File: src/rtl/note_hit_judge.sv
// Per-lane hit/miss judge: turns note arrivals and raw buttons into hit/miss
// pulses, a saturating combo, max combo and saturating hit/miss totals.
module note_hit_judge #(
  parameter int unsigned WINDOW = 24,
  parameter int unsigned CNT_W  = 16
) (
  input  logic             clk,
  input  logic             reset,
  input  logic             active,
  input  logic [1:0]       note_arrive,
  input  logic [1:0]       btn,
  output logic [1:0]       hit,
  output logic [1:0]       miss,
  output logic [7:0]       combo,
  output logic [7:0]       max_combo,
  output logic [CNT_W-1:0] hit_total,
  output logic [CNT_W-1:0] miss_total
);

  localparam int unsigned LANES   = 2;
  localparam int unsigned TIMER_W = 16;
  localparam int unsigned COMBO_W = 8;
  localparam int unsigned SUM_W   = COMBO_W + 1;
  localparam int unsigned TOT_W   = CNT_W + 1;
  localparam logic [TIMER_W-1:0] WIN_LOAD = TIMER_W'(WINDOW);

  logic [LANES-1:0] s1_q, s2_q, s3_q;
  logic [LANES-1:0] rise_c;
  logic [LANES-1:0][TIMER_W-1:0] timer_q, timer_d;
  logic [LANES-1:0] hit_q, hit_d, miss_q, miss_d;
  logic [COMBO_W-1:0] combo_q, combo_d, max_combo_q, max_combo_d;
  logic [CNT_W-1:0] hit_total_q, hit_total_d, miss_total_q, miss_total_d;
  logic [1:0] hit_cnt_c, miss_cnt_c;
  logic [SUM_W-1:0] combo_sum_c;
  logic [TOT_W-1:0] hit_sum_c, miss_sum_c;

  assign rise_c = s2_q & ~s3_q;

  // Window timers: priority order matters when several events coincide.
  always_comb begin
    timer_d = timer_q;
    hit_d   = '0;
    miss_d  = '0;
    for (int i = 0; i < int'(LANES); i++) begin
      if (!active) begin
        timer_d[i] = '0;
      end else if ((timer_q[i] != '0) && rise_c[i]) begin
        hit_d[i]   = 1'b1;
        timer_d[i] = note_arrive[i] ? WIN_LOAD : '0;
      end else if ((timer_q[i] != '0) && note_arrive[i]) begin
        miss_d[i]  = 1'b1;
        timer_d[i] = WIN_LOAD;
      end else if (timer_q[i] == TIMER_W'(1)) begin
        miss_d[i]  = 1'b1;
        timer_d[i] = '0;
      end else if ((timer_q[i] == '0) && note_arrive[i]) begin
        timer_d[i] = WIN_LOAD;
      end else if (timer_q[i] != '0) begin
        timer_d[i] = timer_q[i] - TIMER_W'(1);
      end
    end
  end

  // Combo and totals follow the pulses being registered on this edge.
  always_comb begin
    hit_cnt_c   = 2'({1'b0, hit_d[0]}) + 2'({1'b0, hit_d[1]});
    miss_cnt_c  = 2'({1'b0, miss_d[0]}) + 2'({1'b0, miss_d[1]});
    combo_sum_c = {1'b0, combo_q} + SUM_W'(hit_cnt_c);
    hit_sum_c   = {1'b0, hit_total_q} + TOT_W'(hit_cnt_c);
    miss_sum_c  = {1'b0, miss_total_q} + TOT_W'(miss_cnt_c);

    if (miss_d != '0) begin
      combo_d = COMBO_W'(hit_cnt_c);
    end else if (combo_sum_c[SUM_W-1]) begin
      combo_d = '1;
    end else begin
      combo_d = combo_sum_c[COMBO_W-1:0];
    end
    max_combo_d  = (combo_d > max_combo_q) ? combo_d : max_combo_q;
    hit_total_d  = hit_sum_c[TOT_W-1]  ? '1 : hit_sum_c[CNT_W-1:0];
    miss_total_d = miss_sum_c[TOT_W-1] ? '1 : miss_sum_c[CNT_W-1:0];
  end

  always_ff @(posedge clk or posedge reset) begin
    if (reset) begin
      s1_q         <= '0;
      s2_q         <= '0;
      s3_q         <= '0;
      timer_q      <= '0;
      hit_q        <= '0;
      miss_q       <= '0;
      combo_q      <= '0;
      max_combo_q  <= '0;
      hit_total_q  <= '0;
      miss_total_q <= '0;
    end else begin
      s1_q         <= btn;
      s2_q         <= s1_q;
      s3_q         <= s2_q;
      timer_q      <= timer_d;
      hit_q        <= hit_d;
      miss_q       <= miss_d;
      combo_q      <= combo_d;
      max_combo_q  <= max_combo_d;
      hit_total_q  <= hit_total_d;
      miss_total_q <= miss_total_d;
    end
  end

  assign hit        = hit_q;
  assign miss       = miss_q;
  assign combo      = combo_q;
  assign max_combo  = max_combo_q;
  assign hit_total  = hit_total_q;
  assign miss_total = miss_total_q;

endmodule

File: config.mk
export PLATFORM = ihp-sg13g2
export DESIGN_NAME = note_hit_judge
export DESIGN_NICKNAME = d
export VERILOG_FILES = /design/src/rtl/note_hit_judge.sv
export SDC_FILE = /design/constraint.sdc
export NUM_CORES = 1
export LEC_CHECK = 0
export ABC_AREA = 1
export BUFFER_PORTS_ARGS = -buffer_cell sg13g2_buf_2
export CORE_MARGIN = 20
export CORE_UTILIZATION = 50
export DETAILED_ROUTE_END_ITERATION = 7
export GPL_TIMING_DRIVEN = 0
export HOLD_SLACK_MARGIN = 0.1
export PLACE_DENSITY_LB_ADDON = 0.3
export SYNTH_ARGS = -nofsm -noshare
export SYNTH_HDL_FRONTEND = slang
export SYNTH_SLANG_ARGS = --single-unit
File: constraint.sdc
create_clock -name clk -period 4.7 [get_ports clk]
set_clock_uncertainty 0.2 [all_clocks]
set_input_delay 0 -clock clk [delete_from_list [all_inputs] [get_ports clk]]
set_output_delay 0 -clock clk [all_outputs]
set_load 0.02 [all_outputs]
File: ihp-sg13g2_excerpts/config.mk
# From ihp-sg13g2/config.mk (excerpt)
# The design's config.mk overrides what is set with ?=.
export DONT_USE_CELLS += \
sg13g2_lgcp_1 \
sg13g2_sighold \
sg13g2_slgcp_1 \
sg13g2_dfrbp_2
export CORE_MARGIN ?= 17.5
export PLACE_DENSITY ?= 0.65
export MIN_ROUTING_LAYER    ?= Metal2
export MAX_ROUTING_LAYER    ?= Metal5
File: ihp-sg13g2_excerpts/tech.lef
# From ihp-sg13g2/lef/sg13g2_tech.lef (excerpt)
LAYER Metal1
  TYPE ROUTING ;
  DIRECTION HORIZONTAL ;
  PITCH 0.42 ;
  WIDTH 0.16 ;
END Metal1
LAYER Metal2
  TYPE ROUTING ;
  DIRECTION VERTICAL ;
  PITCH 0.48 ;
  WIDTH 0.20 ;
END Metal2
LAYER Metal3
  TYPE ROUTING ;
  DIRECTION HORIZONTAL ;
  PITCH 0.42 ;
  WIDTH 0.20 ;
END Metal3
LAYER Metal4
  TYPE ROUTING ;
  DIRECTION VERTICAL ;
  PITCH 0.48 ;
  WIDTH 0.20 ;
END Metal4
LAYER Metal5
  TYPE ROUTING ;
  DIRECTION HORIZONTAL ;
  PITCH 0.42 ;
  WIDTH 0.20 ;
END Metal5
# From ihp-sg13g2/lef/sg13g2_stdcell.lef (excerpt)
SITE CoreSite
  CLASS CORE ;
  SIZE 0.48 BY 3.78 ;
END CoreSite
File: ihp-sg13g2_excerpts/setRC.tcl
# From ihp-sg13g2/setRC.tcl (excerpt)
# Resistance in kohm and capacitance in pF, per um of wire. Final timing uses extracted values instead.
set_layer_rc -layer Metal2 -resistance 2.53519E-03 -capacitance 1.69121E-04
set_layer_rc -layer Metal3 -resistance 1.54329E-03 -capacitance 1.82832E-04
set_layer_rc -layer Metal4 -resistance 6.31424E-04 -capacitance 1.66454E-04
set_layer_rc -layer Metal5 -resistance 6.84051E-04 -capacitance 8.57431E-05
set_wire_rc -signal -resistance 2.07259E-03 -capacitance 1.73072E-04
set_wire_rc -clock -resistance 2.48603E-03 -capacitance 1.44812E-04
File: ihp-sg13g2_excerpts/cells.lib
/* An excerpt, not the whole library; the values are those that the flow read. It holds, for a
   selection of cell families, the type with the most instances after synthesis of run 1. Some cells
   of the worst setup path after layout of run 1 are included. Some of that path's arcs have their
   delay table, with only the index points near the path's slews and loads. Further tables are
   examples, with their first few index points only. Other cells, attributes and tables are omitted.
   */
/* ihp-sg13g2/lib/sg13g2_stdcell_typ_1p20V_25C.lib */
library (sg13g2_stdcell_typ_1p20V_25C) {
  delay_model : table_lookup;
  capacitive_load_unit (1,pf);
  leakage_power_unit : "1pW";
  time_unit : "1ns";
  voltage_unit : "1V";
  nom_temperature : 25;
  nom_voltage : 1.2;
  operating_conditions (sg13g2_stdcell_typ_1p20V_25C) {
    process : 1;
    temperature : 25;
    voltage : 1.2;
  }
  power_lut_template (POWER_7x7ds1) {
    variable_1 : input_transition_time;
    variable_2 : total_output_net_capacitance;
  }
  lu_table_template (TIMING_DELAY_7x7ds1) {
    variable_1 : input_net_transition;
    variable_2 : total_output_net_capacitance;
  }
  power_lut_template (passive_POWER_7x1ds1) {
    variable_1 : input_transition_time;
  }
  cell (sg13g2_a21oi_2) {
    area : 14.5152;
    pin (Y) {
      direction : "output";
      function : "!((A1*A2)+B1)";
      max_capacitance : 0.6;
      timing () {
        related_pin : "A2";
        timing_sense : negative_unate;
        timing_type : combinational;
        cell_fall (TIMING_DELAY_7x7ds1) {
          index_1 ("0.174, 0.3294, 0.6408");
          index_2 ("0.001, 0.0468, 0.078");
          values ( \
            "0.0866366, 0.20758, 0.274904", \
            "0.11129, 0.26087, 0.336004", \
            "0.144108, 0.344108, 0.436008" \
          );
        }
      }
    }
    pin (A1) {
      direction : "input";
      capacitance : 0.00581304;
    }
    pin (A2) {
      direction : "input";
      capacitance : 0.00608028;
    }
    pin (B1) {
      direction : "input";
      capacitance : 0.00564011;
    }
  }
  cell (sg13g2_buf_1) {
    area : 7.2576;
    pin (X) {
      direction : "output";
      function : "A";
      max_capacitance : 0.3;
      timing () {
        related_pin : "A";
        timing_sense : positive_unate;
        timing_type : combinational;
        cell_fall (TIMING_DELAY_7x7ds1) {
          index_1 ("0.0186, 0.0966, 0.174");
          index_2 ("0.001, 0.0234, 0.039, 0.0648");
          values ( \
            "0.0526983, 0.107891, 0.142774, 0.200168", \
            "0.0854813, 0.142136, 0.177085, 0.234525", \
            "0.105421, 0.163464, 0.198522, 0.256115" \
          );
        }
      }
    }
    pin (A) {
      direction : "input";
      capacitance : 0.00226339;
    }
  }
  cell (sg13g2_dfrbpq_1) {
    area : 48.9888;
    cell_leakage_power : 510.516;
    pin (Q) {
      direction : "output";
      function : "IQ";
      max_capacitance : 0.3;
      timing () {
        related_pin : "CLK";
        timing_sense : non_unate;
        timing_type : rising_edge;
        cell_fall (TIMING_DELAY_7x7ds1) {
          index_1 ("0.0186, 0.0966");
          index_2 ("0.001, 0.0234, 0.039");
          values ( \
            "0.154285, 0.209118, 0.243731", \
            "0.191894, 0.246853, 0.281603" \
          );
        }
      }
    }
    pin (CLK) {
      direction : "input";
      capacitance : 0.00276968;
      internal_power () {
        rise_power (passive_POWER_7x1ds1) {
          index_1 ("0.0186, 0.0966, 0.174");
          values ( \
            "0.0110468, 0.0106605, 0.0106869" \
          );
        }
      }
    }
    pin (D) {
      direction : "input";
      capacitance : 0.00141962;
    }
    pin (RESET_B) {
      direction : "input";
      capacitance : 0.00508666;
    }
    ff (IQ,IQN) {
      clear : "RESET_B'";
      clocked_on : "CLK";
      next_state : "D";
    }
  }
  cell (sg13g2_inv_1) {
    area : 5.4432;
    cell_leakage_power : 63.0032;
    pin (Y) {
      direction : "output";
      function : "!(A)";
      max_capacitance : 0.3;
    }
    pin (A) {
      direction : "input";
      capacitance : 0.00286745;
    }
  }
  cell (sg13g2_nand2_1) {
    area : 7.2576;
    cell_leakage_power : 81.2456;
    pin (Y) {
      direction : "output";
      function : "!(A*B)";
      max_capacitance : 0.3;
      timing () {
        related_pin : "A";
        timing_sense : negative_unate;
        timing_type : combinational;
        cell_rise (TIMING_DELAY_7x7ds1) {
          index_1 ("0.0186, 0.0966, 0.174");
          index_2 ("0.001, 0.0234");
          values ( \
            "0.022718, 0.0868603", \
            "0.0437056, 0.129513", \
            "0.0541793, 0.163308" \
          );
        }
      }
      internal_power () {
        related_pin : "B";
        rise_power (POWER_7x7ds1) {
          index_1 ("0.0186, 0.0966");
          index_2 ("0.001, 0.0234, 0.039");
          values ( \
            "0.00191815, 0.00206323, 0.00203896", \
            "0.00176814, 0.00192937, 0.00193448" \
          );
        }
      }
    }
    pin (A) {
      direction : "input";
      capacitance : 0.00288593;
    }
    pin (B) {
      direction : "input";
      capacitance : 0.00297812;
    }
  }
  cell (sg13g2_nand3_1) {
    area : 9.072;
    pin (Y) {
      direction : "output";
      function : "!(A*B*C)";
      max_capacitance : 0.3;
      timing () {
        related_pin : "A";
        timing_sense : negative_unate;
        timing_type : combinational;
        cell_fall (TIMING_DELAY_7x7ds1) {
          index_1 ("0.0186, 0.0966, 0.174");
          index_2 ("0.001, 0.0234");
          values ( \
            "0.0439296, 0.180243", \
            "0.0694206, 0.217081", \
            "0.0856332, 0.252329" \
          );
        }
      }
    }
    pin (A) {
      direction : "input";
      capacitance : 0.00287977;
    }
    pin (B) {
      direction : "input";
      capacitance : 0.00300949;
    }
    pin (C) {
      direction : "input";
      capacitance : 0.00297917;
    }
  }
  cell (sg13g2_nor3_2) {
    area : 16.3296;
    pin (Y) {
      direction : "output";
      function : "!(A+B+C)";
      max_capacitance : 0.6;
      timing () {
        related_pin : "B";
        timing_sense : negative_unate;
        timing_type : combinational;
        cell_rise (TIMING_DELAY_7x7ds1) {
          index_1 ("0.0186, 0.0966");
          index_2 ("0.001, 0.0468");
          values ( \
            "0.0646975, 0.269395", \
            "0.0892436, 0.298488" \
          );
        }
      }
    }
    pin (A) {
      direction : "input";
      capacitance : 0.00575969;
    }
    pin (B) {
      direction : "input";
      capacitance : 0.0057518;
    }
    pin (C) {
      direction : "input";
      capacitance : 0.00557185;
    }
  }
}
== After elaboration in Yosys (flattened, before gate mapping) ==
Cells that the tools add are included.

* Add/sub/neg operators: 7
* Bitwise logic cells: 2
* Magnitude comparators: 1
* Mux-type cells: 30
* Reductions and logical operators: 11
* Equality and inequality tests: 4

{| class="wikitable"
|+ Operators with widths
! operator !! count
|-
| two-way mux 16 bit || 14
|-
| adder 16 x 2 -> 17 bit || 2
|-
| equality test 16 x 1 -> 1 bit, second input constant || 2
|-
| zero test 16 bit || 2
|-
| nonzero test 16 bit || 2
|-
| subtractor 16 x 1 -> 16 bit, second input constant || 2
|-
| two-way mux 8 bit || 2
|-
| two-way mux 1 bit || 12
|-
| inequality test 6 x 1 -> 1 bit, second input constant || 2
|-
| two-way mux 5 bit || 2
|-
| adder 8 x 2 -> 9 bit || 1
|-
| greater-than comparator 8 bit || 1
|-
| logical AND 1 bit || 6
|-
| adder 1 x 1 -> 2 bit || 2
|-
| bitwise AND 2 bit || 1
|-
| inverter 2 bit || 1
|-
| nonzero test 2 bit || 1
|}

* Register bits after elaboration: 90
* Output and inout bits: 52
* Input bits: 7
* Logic and storage cells: 66

== Depth between registers and ports, before layout ==
Gate-level depths: netlist of run 1.

* Word-level depth: 10
* Gate-level depth with buffers: 26
* Depth with buffers taken out: 25

== Worst setup path after synthesis of run 1 ==
OpenSTA, ideal clock, no wires.

* Path type: reg-to-reg
* Start: register timer_q[16] (netlist bit)
* End: register miss_total_q[13], in the netlist miss_total[13]
* Stages on the path, launching flop included: 23
* Path buffers: 1
* Period minus slack after synthesis: 2593 ps
* Data arrival time: 2275 ps
* Slack: 2107 ps
* Data required time: 4383 ps
* Library setup time: 117 ps
* Path through: dfrbpq_1 > nor2_2 > nand2_2 > nor3_2 > nand3_1 > nor2b_2 > nor2b_2 > nor3_2 > a21oi_2 > nor2b_2 > nand2_2 > nor2_2 > nand2_2 > nor2_2 > nand2_2 > nor2_2 > nand3_1 > nor2_2 > nand2_2 > nor2_2 > nand4_1 > buf_4 > nand2_1

* Word-level cells in the longest chain between the ends: 8
* Elaborated cells between the ends (all ways): 11
* Those cells by class: 2 x add/sub; 1 x eq/ne; 5 x mux; 3 x reduce/logical

{| class="wikitable"
|+ Ends and longest elaborated chain
! what !! RTL line !! text
|-
| start: declaration || 29 || <nowiki>logic [LANES-1:0][TIMER_W-1:0] timer_q, timer_d;</nowiki>
|-
| start signal: assignment || 100 || <nowiki>timer_q <= timer_d;</nowiki>
|-
| equality test 16 x 1 -> 1 bit / nonzero test 16 bit (equally long branches) || 53, 47, 50 ||
|-
| two-way mux 1 bit / logical AND 1 bit (equally long branches) || 53, 50 ||
|-
| two-way mux 1 bit || 50 || <nowiki>end else if ((timer_q[i] != '0) && note_arrive[i]) begin</nowiki>
|-
| two-way mux 1 bit (*) || 47 || <nowiki>end else if ((timer_q[i] != '0) && rise_c[i]) begin</nowiki>
|-
| two-way mux 1 bit (*) || 45 || <nowiki>if (!active) begin</nowiki>
|-
| net miss_d[1] || 30 || <nowiki>logic [LANES-1:0] hit_q, hit_d, miss_q, miss_d;</nowiki>
|-
| adder 1 x 1 -> 2 bit (*) || 67 || <nowiki>miss_cnt_c = 2'({1'b0, miss_d[0]}) + 2'({1'b0, miss_d[1]});</nowiki>
|-
| adder 16 x 2 -> 17 bit (*) || 70 || <nowiki>miss_sum_c = {1'b0, miss_total_q} + TOT_W'(miss_cnt_c);</nowiki>
|-
| two-way mux 16 bit (*) || 81 || <nowiki>miss_total_d = miss_sum_c[TOT_W-1] ? '1 : miss_sum_c[CNT_W-1:0];</nowiki>
|-
| net miss_total_d[13] || 32 || <nowiki>logic [CNT_W-1:0] hit_total_q, hit_total_d, miss_total_q, miss_total_d;</nowiki>
|-
| end signal: assignment || 106 || <nowiki>miss_total_q <= miss_total_d;</nowiki>
|-
| end: declaration || 32 ||
|}

The timed path passes the listed nets; every way through them passes the cells marked *.
A chain may end at the register's enable or synchronous reset.

== Worst setup path in the final report of run 1 ==
Same ends and word-level chain as after synthesis.

== Cells and area after synthesis of run 1, for the excerpt's cell types ==
{| class="wikitable"
|+ Instances and area
! library cell !! count !! total area (um^2)
|-
| nand2_1 || 92 || 667.7
|-
| dfrbpq_1 || 90 || 4409.0
|-
| inv_1 || 62 || 337.5
|-
| nand3_1 || 16 || 145.2
|-
| nor3_2 || 2 || 32.7
|-
| buf_1 || 2 || 14.5
|-
| a21oi_2 || 1 || 14.5
|-
| types not in the excerpt (21) || 212 || 2079.2
|-
| all cells || 477 || 7700.2
|}

== Slew, load and delay along the final worst setup path of run 1 ==
Loads are pin plus wire capacitance. Wire resistance can move a delay away from a plain table lookup.

* Path type: reg-to-reg
* Clock arrival at the launching flip-flop: 0.3296 ns

{| class="wikitable"
|+ Arcs
! library cell !! arc !! transitions !! input wire delay (ns) !! input transition (ns) !! fanout !! output load (pF) !! cell delay (ns)
|-
| dfrbpq_1 || CLK -> Q || rise -> fall || 0.0000 || 0.0349 || 4 || 0.0203 || 0.2093
|-
| nor2_2 || A -> Y || fall -> rise || 0.0001 || 0.0700 || 3 || 0.0165 || 0.1042
|-
| nand2_2 || A -> Y || rise -> fall || 0.0002 || 0.0877 || 5 || 0.0248 || 0.1080
|-
| nor3_2 || C -> Y || fall -> rise || 0.0000 || 0.0924 || 4 || 0.0186 || 0.1502
|-
| nand3_1 || A -> Y || rise -> fall || 0.0001 || 0.1529 || 4 || 0.0220 || 0.2326
|-
| nor2b_2 || A -> Y || fall -> rise || 0.0001 || 0.2298 || 2 || 0.0144 || 0.1222
|-
| nor2b_2 || A -> Y || rise -> fall || 0.0002 || 0.1041 || 4 || 0.0187 || 0.0732
|-
| nor3_2 || B -> Y || fall -> rise || 0.0002 || 0.0514 || 4 || 0.0331 || 0.2196
|-
| a21oi_2 || A2 -> Y || rise -> fall || 0.0005 || 0.2358 || 2 || 0.0148 || 0.1362
|-
| nor2b_2 || A -> Y || fall -> rise || 0.0002 || 0.0834 || 2 || 0.0129 || 0.0863
|-
| nand2_2 || A -> Y || rise -> fall || 0.0001 || 0.0777 || 2 || 0.0139 || 0.0764
|-
| nor2_2 || B -> Y || fall -> rise || 0.0001 || 0.0604 || 2 || 0.0122 || 0.0796
|-
| nand2_2 || A -> Y || rise -> fall || 0.0001 || 0.0714 || 2 || 0.0145 || 0.0756
|-
| nor2_2 || B -> Y || fall -> rise || 0.0002 || 0.0610 || 2 || 0.0131 || 0.0828
|-
| nand2_2 || A -> Y || rise -> fall || 0.0002 || 0.0749 || 2 || 0.0148 || 0.0777
|-
| nor2_2 || B -> Y || fall -> rise || 0.0002 || 0.0625 || 3 || 0.0153 || 0.0907
|-
| nand3_1 || A -> Y || rise -> fall || 0.0002 || 0.0836 || 3 || 0.0160 || 0.1623
|-
| nor2_2 || B -> Y || fall -> rise || 0.0001 || 0.1553 || 2 || 0.0127 || 0.1091
|-
| nand2_2 || A -> Y || rise -> fall || 0.0001 || 0.0890 || 2 || 0.0123 || 0.0759
|-
| nor2_2 || B -> Y || fall -> rise || 0.0001 || 0.0577 || 3 || 0.0144 || 0.0861
|-
| nand4_1 || A -> Y || rise -> fall || 0.0001 || 0.0796 || 5 || 0.0218 || 0.2489
|-
| buf_4 || A -> X || fall -> fall || 0.0003 || 0.2652 || 3 || 0.0140 || 0.1549
|-
| buf_1 || A -> X || fall -> fall || 0.0001 || 0.0360 || 8 || 0.0328 || 0.1364
|-
| nand2_1 || A -> Y || fall -> rise || 0.0004 || 0.1071 || 1 || 0.0040 || 0.0568
|}

* Data arrival time: 3.2888 ns
* Data required time: 4.7138 ns
* Slack: 1.4251 ns

==> run metrics, run 1 <==
power density over the cells 257 nW/um^2; initial antenna violation count 0; Inserted Diodes 0; Cell Chain, Critical Path nor2_2 > nand2_2 > nor3_2 > nand3_1 > nor2b_2 > nor2b_2 > nor3_2 > a21oi_2 > nor2b_2 > nand2_2 > nor2_2 > nand2_2 > nor2_2 > nand2_2 > nor2_2 > nand3_1 > nor2_2 > nand2_2 > nor2_2 > nand4_1 > buf_4 > buf_1 > nand2_1; CTS tree done; unrepaired setup endpoints after global routing false; Worst setup EP type flop; final hold vios 0; max-fanout violation count 1; Tap Count 0; cell taking the most area after synthesis dfrbpq_1; Crit path required time between 4 and 5 ns; final slew viol count 0; CTS buffer count 17; Seq pwr share 0.558; Synth cell types 28; Psw 0.612 mW; min Tclk post-route approximately 3.3 ns; post-synthesis simple-gate area fraction 0.258; share of cells above drive strength 1 0.179; Longest Clk Path Bufs 2; kind of critical path flop to flop; vias in the first global route 3456; XOR/XNOR Fraction of Synth Area 0.0377; Pre-antenna DRT Iters 4; Critical-path top delay cell nand4_1; finished layout cell area slightly above 9000 um^2; combinational family with the most area after synthesis simple AND/OR/NAND/NOR gates; Total Power 2.34 mW; worst path arrival time 3.29 ns; worst flop-to-flop path startpoint timer_q[16]$_DFFE_PP0P_; Clk network pwr share 0.191; Final period util 0.697; global-route usage over all layers 0.0684; Residual DRC 0; max incr delay on CP around 0.25 ns; DRT iter0 DRCs ~140; min-delay src max_combo[0]$_DFFE_PP0N_; syn_area_per_cell ~16 um^2; Final ANT Viol Nets 0; Static Leak approximately 420 nW; Worst path most repeated cell nor2_2; gpl congestion between 0.5 and 0.6; Final Setup Violations 0; routed wire length approximately 13000 um; Ports 59; Max-cap violations 0; Clock transition at path regs 0.03 ns; Die W around 160 um; Die Y roughly 160 um; status complete, but fails checks; Starting Density 0.514; Hold Crit Class flop to flop; Clock Sinks 90; worst r2r dst miss_total[13]$_DFF_PP0_; CORE AREA 15000 um^2; WL/cell around 22 um; end-of-flow core utilization 0.609; Area Growth Syn to Fin 18.5%; YS warnings 1; syn nets between 400 and 500; Final WS setup roughly 1.4 ns; htree depth 4; worst reg2reg path depth 23; multiplexer share of the synthesized area 0; CP Max Fanout 8; first-pass GRT wire length 21100 um; Clock Latency Late Sink around 0.33 ns; Hold Path Depth 2; PostCTS Resize Cnt 0; largest net degree at the start of global routing 17; Gate power share 0.250; Post-Synthesis Cells ~480; Startpoint Class flop; Sw Share 0.261; post-synthesis sequential area ratio 0.573; Max VDD drop around 5 mV; Compound-Gate Fraction of Synth Area 0.0808; Slew headroom 0.738; actual slew at the worst max-slew pin around 0.66 ns; fmax between 0.3 and 0.4 GHz; Cell Int Power 1.73 mW; ranking of synthesized cells by area dfrbpq_1 (57%), nand2_1 (8.7%), nor2_1 (4.6%); vias approximately 3400; fillers around 800; die area 26900 um^2; Overflow after GRT 0; root buffer cell buf_4; worst slack at placement roughly 1.5 ns; PortBufs 58; Sum Neg Setup Slack 0 ns; Nets between 600 and 700; Rows 32; Yosys reg bits 90; via/cell ratio ~5.7; DP Wirelength between 9000 and 10000 um; synthesized area between 7000 and 8000 um^2; failing checks fanout limit; Reg2Reg Setup Slack 1.43 ns; Hold Crit Endpoint max_combo[0]$_DFFE_PP0N_; area post-placement 8370 um^2; post-synth top area share 0.573
[cells by family after synthesis]
| family | count (synthesis) |
|---|---|
| AOI/OAI and AO/OA | 65 |
| and+or+nand+nor | 235 |
| xor gates and xnor gates | 20 |
| buffers and inverters | 67 |
| DFF | 90 |
[power by group through the flow]
stage               Clock, mW  Combinational [mW]  Sequential (mW)
floorplan                   0               0.352             1.36
global placement            0               0.548             1.32
detailed placement          0               0.571             1.32
CTS                     0.458               0.592             1.31
global route            0.484               0.656             1.32
finish                  0.448               0.587             1.31
[sequential cells by signal (all words and copies together) (netlist names)]
| register | count |
|---|---|
| timer_q | 32 |
| max_combo | 8 |
| hit | 2 |
| s2_q | 2 |
| s3_q | 2 |
| s1_q | 2 |
| hit_total | 16 |
| combo | 8 |
| miss | 2 |
| miss_total | 16 |
[synth_stat cells (all sizes together)]
| cell type | instances |
|---|---|
| a21o | 1 |
| a21oi | 27 |
| a221oi | 3 |
| a22oi | 4 |
| and2 | 3 |
| buf | 5 |
| dfrbpq | 90 |
| inv | 62 |
| nand2 | 98 |
| nand2b | 10 |
| nand3 | 16 |
| nand3b | 3 |
| nand4 | 7 |
| nor2 | 60 |
| nor2b | 19 |
| nor3 | 12 |
| nor4 | 4 |
| o21ai | 30 |
| or2 | 3 |
| xnor2 | 15 |
| xor2 | 5 |
[how the worst max path moves through the flow]
stage / startpoint / to / slack (ns) / cells after the start
2_1_floorplan: timer_q[16]$_DFFE_PP0P_ / miss_total[13]$_DFF_PP0_ / 2.11 / 22
3_3_place_gp: timer_q[16]$_DFFE_PP0P_ / miss_total[10]$_DFF_PP0_ / 1.68 / 22
3_5_place_dp: timer_q[16]$_DFFE_PP0P_ / miss_total[13]$_DFF_PP0_ / 1.48 / 23
4_1_cts: timer_q[16]$_DFFE_PP0P_ / miss_total[13]$_DFF_PP0_ / 1.43 / 23
5_1_grt: timer_q[16]$_DFFE_PP0P_ / miss_total[10]$_DFF_PP0_ / 1.12 / 23
6_report: timer_q[16]$_DFFE_PP0P_ / miss_total[13]$_DFF_PP0_ / 1.43 / 23
[worst max-delay path, delay by kind of cell (launching register included)]
| family | cells | cell delay [ns] |
|---|---|---|
| flops | 1 | 0.21 |
| simple gates | 20 | 2.33 |
| compound gates | 1 | 0.14 |
| buf+inv | 2 | 0.29 |
[per-layer routing]
layer / GRT usage / wire, um / up-vias
Metal3: 0.100 / 5520 / 52
Metal2: 0.182 / 7410 / 1535
Metal4: 0.000513 / 221 / 0
Metal1: - / - / 1844
Metal5: 0 / 0 / -
[cell usage in the layout (no fill, tap or decap), types with 3 or more instances in the layout]
cell	instances
nor4_1	4
nand3b_1	3
a22oi_1	4
nor2b_2	8
buf_4	4
nor2_1	49
a21oi_1	26
buf_2	58
nand3_1	16
nor3_1	10
inv_1	68
and2_1	3
a221oi_1	3
nand2_2	6
dfrbpq_1	90
nand2_1	92
nor2b_1	11
xnor2_1	15
buf_8	16
xor2_1	5
buf_1	22
nand2b_1	10
nand4_1	7
o21ai_1	30
nor2_2	11
dlygate4sd3_1	20
[through the flow]
step,hold slack [ns],std cells
3_3_place_gp,-0.108,535
2_1_floorplan,-0.168,477
4_1_cts,0.105,598
3_5_place_dp,-0.108,555
6_report,0.101,598
5_1_grt,0.119,598
[what timing repair did]
action	CTS	global route
setup buffers	0	0
hold buffers	20	0
hold endpoints to repair	57	0
[area by class of cell]
class                   instances  area, um^2  area share
plain buffers                   5        58.1     0.00636
clock buffers                  17         392      0.0430
clock inverters                 6        32.7     0.00358
inverters                      62         337      0.0370
multi-input cells             320        2900       0.317
flip-flops and latches         90        4410       0.483
repair buffers                 98         998       0.109
Note: power is estimated with default switching activity, not from simulation.
==> run 2: changes to the inputs <==
--- a/config.mk
+++ b/config.mk
@@ -5,7 +5,7 @@
 export SDC_FILE = /design/constraint.sdc
 export NUM_CORES = 1
 export LEC_CHECK = 0
-export ABC_AREA = 1
+export ABC_AREA = 0
 export BUFFER_PORTS_ARGS = -buffer_cell sg13g2_buf_2
 export CORE_MARGIN = 20
 export CORE_UTILIZATION = 50
==> constraint.sdc (replaced) <==
create_clock -name clk -period 2.85 [get_ports clk]
set_clock_uncertainty 0.2 [all_clocks]
set_input_delay 0 -clock clk [delete_from_list [all_inputs] [get_ports clk]]
set_output_delay 0 -clock clk [all_outputs]
set_load 0.02 [all_outputs]
==> run 2 against run 1 <==
The run still ends with fanout limit unresolved. Register-to-register slack lost 1.3 ns. Global-route usage grew 0.70 points. Synthesized cell count grew 10%. Via count grew 22%. Flip-flop and latch count is the same. Clock-buffer cell count is the same. Combinational power grew 59%. Sequential power grew 56%. First-iteration DRC count grew 77%.
==> run metrics, run 2 <==
status complete, but fails checks; failing checks fanout limit; PortBufs 57; routed wire length between 15000 and 20000 um; Clock Sinks 90; Inserted Diodes 0; Sum Neg Setup Slack 0 ns; wire length on Metal3 ~7000 um; Die W 173 um; worst path arrival time between 2 and 3 ns; vias in the first global route 4116; final slew viol count 0; gpl congestion between 0.5 and 0.6; number of buffers and inverters on the critical path 4; Final WS setup 0.140 ns; initial antenna violation count 0; first-pass GRT wire length 26400 um; max-fanout violation count 1; Pre-antenna DRT Iters 4; Ports 59; Tap Count 0; Die Y 173 um; Crit path required time between 2 and 3 ns; Final period util 0.951; Rows 34; WL/cell approximately 26 um; Hold Crit Class flop to flop; CORE AREA between 15000 and 20000 um^2; CP Max Fanout 8; commonest non-fill, non-tap cell in the layout dfrbpq_1; kind of critical path flop to flop; CTS buffer count 17; Cell Chain, Critical Path nor4_2 > nand4_1 > buf_4 > buf_1 > o21ai_1 > a221oi_1 > buf_4 > nor2_2 > nand3_1 > a221oi_1 > and4_2 > a21o_2 > buf_8 > mux2_1; die area 30100 um^2; Static Leak between 400 and 500 nW; end-of-flow core utilization 0.604; WL Metal2 8930 um; Max-cap violations 0; Startpoint Class flop; unrepaired setup endpoints after global routing false; syn_area_per_cell 16.9 um^2; post-synth top area share 0.495; Clock Latency Late Sink 0.34 ns; DP Wirelength between 10000 and 15000 um; cell taking the most area after synthesis dfrbpq_1; share of cells above drive strength 1 0.187; fmax between 0.3 and 0.4 GHz; YS warnings 1; most common cell in the netlist dfrbpq_1; Post-Synthesis Cells between 500 and 600; leading cell types in the layout, fill and taps excluded dfrbpq_1 (90), buf_2 (62), nand2_1 (50), o21ai_1 (49), buf_1 (42); Max VDD drop roughly 4.6 mV; CTS tree done; largest net degree at the start of global routing 17; Clock transition at path regs 0.04 ns; via/cell ratio between 6 and 7; Worst setup EP type flop; family with the most delay on the worst path simple AND/OR/NAND/NOR gates; Hold Slack 0.107 ns; Synth cell types 39; Longest Clk Path Bufs 2; largest register by flop count timer_q; max incr delay on CP 0.25 ns; multi-input logic area just under 4000 um^2; final hold vios 0; Critical Path Stages 14; min Tclk post-route ~2.7 ns; max reg flops 32; Hold Path Depth 2; Final ANT Viol Nets 0; global-route usage over all layers 0.0754; Slew headroom 0.877; Yosys reg bits 90; FF+latch area ~4400 um^2; Commonest cells post-synth dfrbpq_1 (90), nand2_1 (50), o21ai_1 (49), nor2_1 (39), a21oi_1 (30); DRT iter0 DRCs approximately 250; worst reg2reg path depth 14; Overflow after GRT 0; Residual DRC 0; Final Setup Violations 0; Total Power about 3.7 mW; synthesized area about 8900 um^2; Starting Density 0.521; root buffer cell buf_4; Critical-path top delay cell nor4_2; WL Metal4 about 770 um; power density over the cells roughly 360 nW/um^2; vias around 4200; top_reg_cell synth dfrbpq_1; fillers 904; Area Growth Syn to Fin 16.0%; htree depth 4; ranking of synthesized cells by area dfrbpq_1 (50%), o21ai_1 (5.0%), nand2_1 (4.1%); worst slack at placement a little over 0.05 ns; syn nets ~530; Nets between 600 and 700; post-synthesis sequential area ratio 0.495; actual slew at the worst max-slew pin approximately 0.31 ns
-- run 2: timing repair --
item	4_1_cts	5_1_grt
hold endpoints to repair	54	0
gates resized for setup	0	1
hold buffers	16	0
setup endpoints to repair	0	14
setup buffers	0	4
-- run 2: path summary, 6_finish.rpt --
check | from | endpoint | slack [ns]
min in group asynchronous | reset | timer_q[14]$_DFFE_PP0P_ | 0.40
min reg2reg | timer_q[15]$_DFFE_PP0P_ | timer_q[15]$_DFFE_PP0P_ | 0.11
max | timer_q[12]$_DFFE_PP0P_ | max_combo[5]$_DFFE_PP0N_ | 0.14
min | timer_q[15]$_DFFE_PP0P_ | timer_q[15]$_DFFE_PP0P_ | 0.11
max in group asynchronous | reset | timer_q[18]$_DFFE_PP0P_ | 1.50
max reg2reg | timer_q[12]$_DFFE_PP0P_ | max_combo[5]$_DFFE_PP0N_ | 0.14
-- run 2: layout make-up --
cell class,count,area share
Buffer,32,0.0444
Clock buffer,17,0.0379
Clock inverter,6,0.00316
Inverter,28,0.0149
Multi-Input combinational cell,377,0.376
Sequential cell,90,0.427
Timing Repair Buffer,103,0.0968
-- run 2: worst min-delay path, delay by kind of cell, from the launching register on --
kind                   cells  cell delay (ns)
buffers and inverters      1             0.04
flip-flops                 1             0.20
AND/OR/NAND/NOR            1             0.04
-- run 2: stage by stage --
stage	instance area, um^2	cells
global placement	9420	584
global route	10300	653
detailed placement	9610	610
finish	10300	653
floorplan	8900	527
CTS	10300	649
-- run 2: routing by layer --
| metal | GRT usage | up-vias | part of all wire |
|---|---|---|---|
| Metal5 | 0 | - | 0 |
| Metal4 | 0.000448 | 0 | 0.046 |
| Metal3 | 0.110 | 111 | 0.42 |
| Metal2 | 0.202 | 1918 | 0.53 |
| Metal1 | - | 2152 | - |
-- run 2: power breakdown --
| part | internal, mW | switching, mW |
|---|---|---|
| combinational | 0.417 | 0.515 |
| sequential | 1.94 | 0.103 |
| clock | 0.430 | 0.321 |
-- run 2: logic make-up (layout without fill, tap and decap cells) --
logic type / after synthesis / count (layout) / synth area share
and+or+nand+nor: 233 / 233 / 0.249
AOI/OAI and AO/OA: 107 / 107 / 0.123
DFF: 90 / 90 / 0.495
buffers and inverters: 60 / 186 / 0.0689
xor gates and xnor gates: 27 / 27 / 0.0440
muxes: 10 / 10 / 0.0204
==> run 3: changes to the inputs <==
--- a/config.mk
+++ b/config.mk
@@ -8,11 +8,13 @@
 export ABC_AREA = 0
 export BUFFER_PORTS_ARGS = -buffer_cell sg13g2_buf_2
 export CORE_MARGIN = 20
-export CORE_UTILIZATION = 50
+export CORE_UTILIZATION = 40
 export DETAILED_ROUTE_END_ITERATION = 7
 export GPL_TIMING_DRIVEN = 0
 export HOLD_SLACK_MARGIN = 0.1
 export PLACE_DENSITY_LB_ADDON = 0.3
+export REMOVE_ABC_BUFFERS = 1
+export SLEW_MARGIN = 0
 export SYNTH_ARGS = -nofsm -noshare
 export SYNTH_HDL_FRONTEND = slang
 export SYNTH_SLANG_ARGS = --single-unit
==> run 3 against run 2 <==
The flow still finishes with violations (fanout limit). Critical path depth is 3 lower. Sequential power about the same. Utilization is 12 points lower. Power rose by 11%. Fmax is 0.77% higher. Die area is 19% higher. Setup slack better by 0.021 ns. Design area increased by 0.97%. Largest power group unchanged.
==> run metrics, run 3 (synthesized netlist as in run 2, its figures left out) <==
status complete, but fails checks; failing checks fanout limit; Overflow after GRT 0; routed wire length around 17000 um; placed cell count approximately 600; commonest non-fill, non-tap cell in the layout dfrbpq_1; Startpoint Class flop; kind of critical path flop to flop; worst r2r dst max_combo[1]$_DFFE_PP0N_; Residual DRC 0; largest net degree at the start of global routing 17; htree depth 4; Worst setup EP type flop; WL/cell 25.8 um; CP Max Fanout 8; root buffer cell buf_8; Finished Layout Cells between 600 and 700; PortBufs between 50 and 60; Final ANT Viol Nets 0; min-delay src miss_total[15]$_DFF_PP0_; Slew headroom 0.831; Max VDD drop between 7 and 8 mV; CORE AREA around 21000 um^2; Final WS setup 0.161 ns; min Tclk post-route 2.69 ns; Ports around 60; final hold vios 0; Final Setup Violations 0; largest register by flop count timer_q; Clock Sinks 90; Static Leak between 700 and 800 nW; Die Y about 190 um; Nets approximately 650; Hold Crit Class flop to flop; DP Wirelength about 12000 um; Die W 189 um; worst reg2reg path depth 11; Max-cap violations 0; Final period util 0.944; worst flop-to-flop path startpoint timer_q[12]$_DFFE_PP0P_; Pre-antenna DRT Iters 6; max-fanout violation count 1; initial antenna violation count 0; Rows 38; CTS tree done; vias a little over 4000; Inserted Diodes 0; DRT iter0 DRCs about 260; power density over the cells roughly 400 nW/um^2; CTS buffer count 17; die area between 30000 and 40000 um^2; final slew viol count 0; share of cells above drive strength 1 0.166; first-pass GRT wire length 26400 um; Clock transition at path regs ~0.03 ns; max reg flops 32; Clock Latency Late Sink approximately 0.3 ns; worst slack at placement approximately 0.015 ns; Longest Clk Path Bufs 2; Hold Crit Endpoint miss_total[15]$_DFF_PP0_; Starting Density 0.417; leading cell types in the layout, fill and taps excluded dfrbpq_1 (90), buf_2 (60), nand2_1 (50), o21ai_1 (49), buf_1 (48); Crit path required time between 2 and 3 ns; via/cell ratio 6.43; worst path arrival time roughly 2.7 ns; fmax 0.372 GHz; vias in the first global route between 4000 and 5000; fillers between 1000 and 1500; Reg2Reg Setup Slack between 0.15 and 0.2 ns; actual slew at the worst max-slew pin 0.424 ns; global-route usage over all layers 0.0628; Hold Path Depth 1; Tap Count 0; gpl congestion slightly below 0.5; Area Growth Syn to Fin 17.1%
[run 3: changes by cell type in the layout (fill, tap and decap cells not counted), sizes merged]
cell	delta
buf	-10
dlygate4sd3	+2
[run 3: layout make-up]
type,instances,area (um^2),share of cell area
clock buffer,17,749,0.0719
inverter,28,154,0.0148
clock inverter,6,32.7,0.00313
timing repair buffer,127,1200,0.115
sequential,90,4410,0.423
multi-input combinational,377,3880,0.372
[run 3: per-stage QoR]
stage / util / total power, mW / hold WS [ns] / cell area, um^2 / setup TNS (ns)
3_3_place_gp: 0.420 / 2.84 / -0.108 / 8970 / -3.20
5_1_grt: 0.488 / 4.31 / 0.122 / 10400 / -0.517
3_5_place_dp: 0.430 / 2.87 / -0.108 / 9200 / 0
6_report: 0.488 / 4.14 / 0.108 / 10400 / 0
4_1_cts: 0.481 / 4.15 / 0.110 / 10300 / 0
2_1_floorplan: - / 2.61 / -0.168 / 8440 / 0
[run 3: worst max-delay path by stage]
| stage | endpoint | cells after the start | start |
|---|---|---|---|
| after floorplan | miss_total[13]$_DFF_PP0_ | 10 | timer_q[24]$_DFFE_PP0P_ |
| after global placement | miss_total[6]$_DFF_PP0_ | 10 | timer_q[12]$_DFFE_PP0P_ |
| after detailed placement | miss_total[11]$_DFF_PP0_ | 13 | timer_q[24]$_DFFE_PP0P_ |
| after CTS | miss_total[11]$_DFF_PP0_ | 13 | timer_q[24]$_DFFE_PP0P_ |
| after global routing | max_combo[1]$_DFFE_PP0N_ | 10 | timer_q[12]$_DFFE_PP0P_ |
| final | max_combo[1]$_DFFE_PP0N_ | 11 | timer_q[12]$_DFFE_PP0P_ |
[run 3: worst max-delay path: stages, from the launching register on]
cell and delay (ns):
dfrbpq_1 0.20, nor4_2 0.26, nand4_1 0.18, buf_1 0.19, o21ai_1 0.15, a221oi_1 0.21, nor2_2 0.20, nand3_1 0.17
a221oi_1 0.19, and4_2 0.23, a21o_2 0.20, mux2_1 0.18
[run 3: where the power goes]
| part | switching [mW] | internal, mW |
|---|---|---|
| combinational | 0.502 | 0.351 |
| clock | 0.393 | 0.846 |
| sequential | 0.106 | 1.94 |
[run 3: what timing repair did]
action	in CTS	in global routing
setup buffers	0	21
hold buffers	18	0
endpoints found under the setup margin	5	21
gates resized for setup	1	4
pin swaps	0	5
endpoints found under the hold margin	54	0
[run 3: layer usage]
| layer | vias up | track usage | routed length [um] |
|---|---|---|---|
| Metal5 | - | 0 | 22 |
| Metal3 | 108 | 0.0962 | 6970 |
| Metal4 | 2 | 0 | 503 |
| Metal2 | 1904 | 0.163 | 9110 |
| Metal1 | 2133 | - | - |
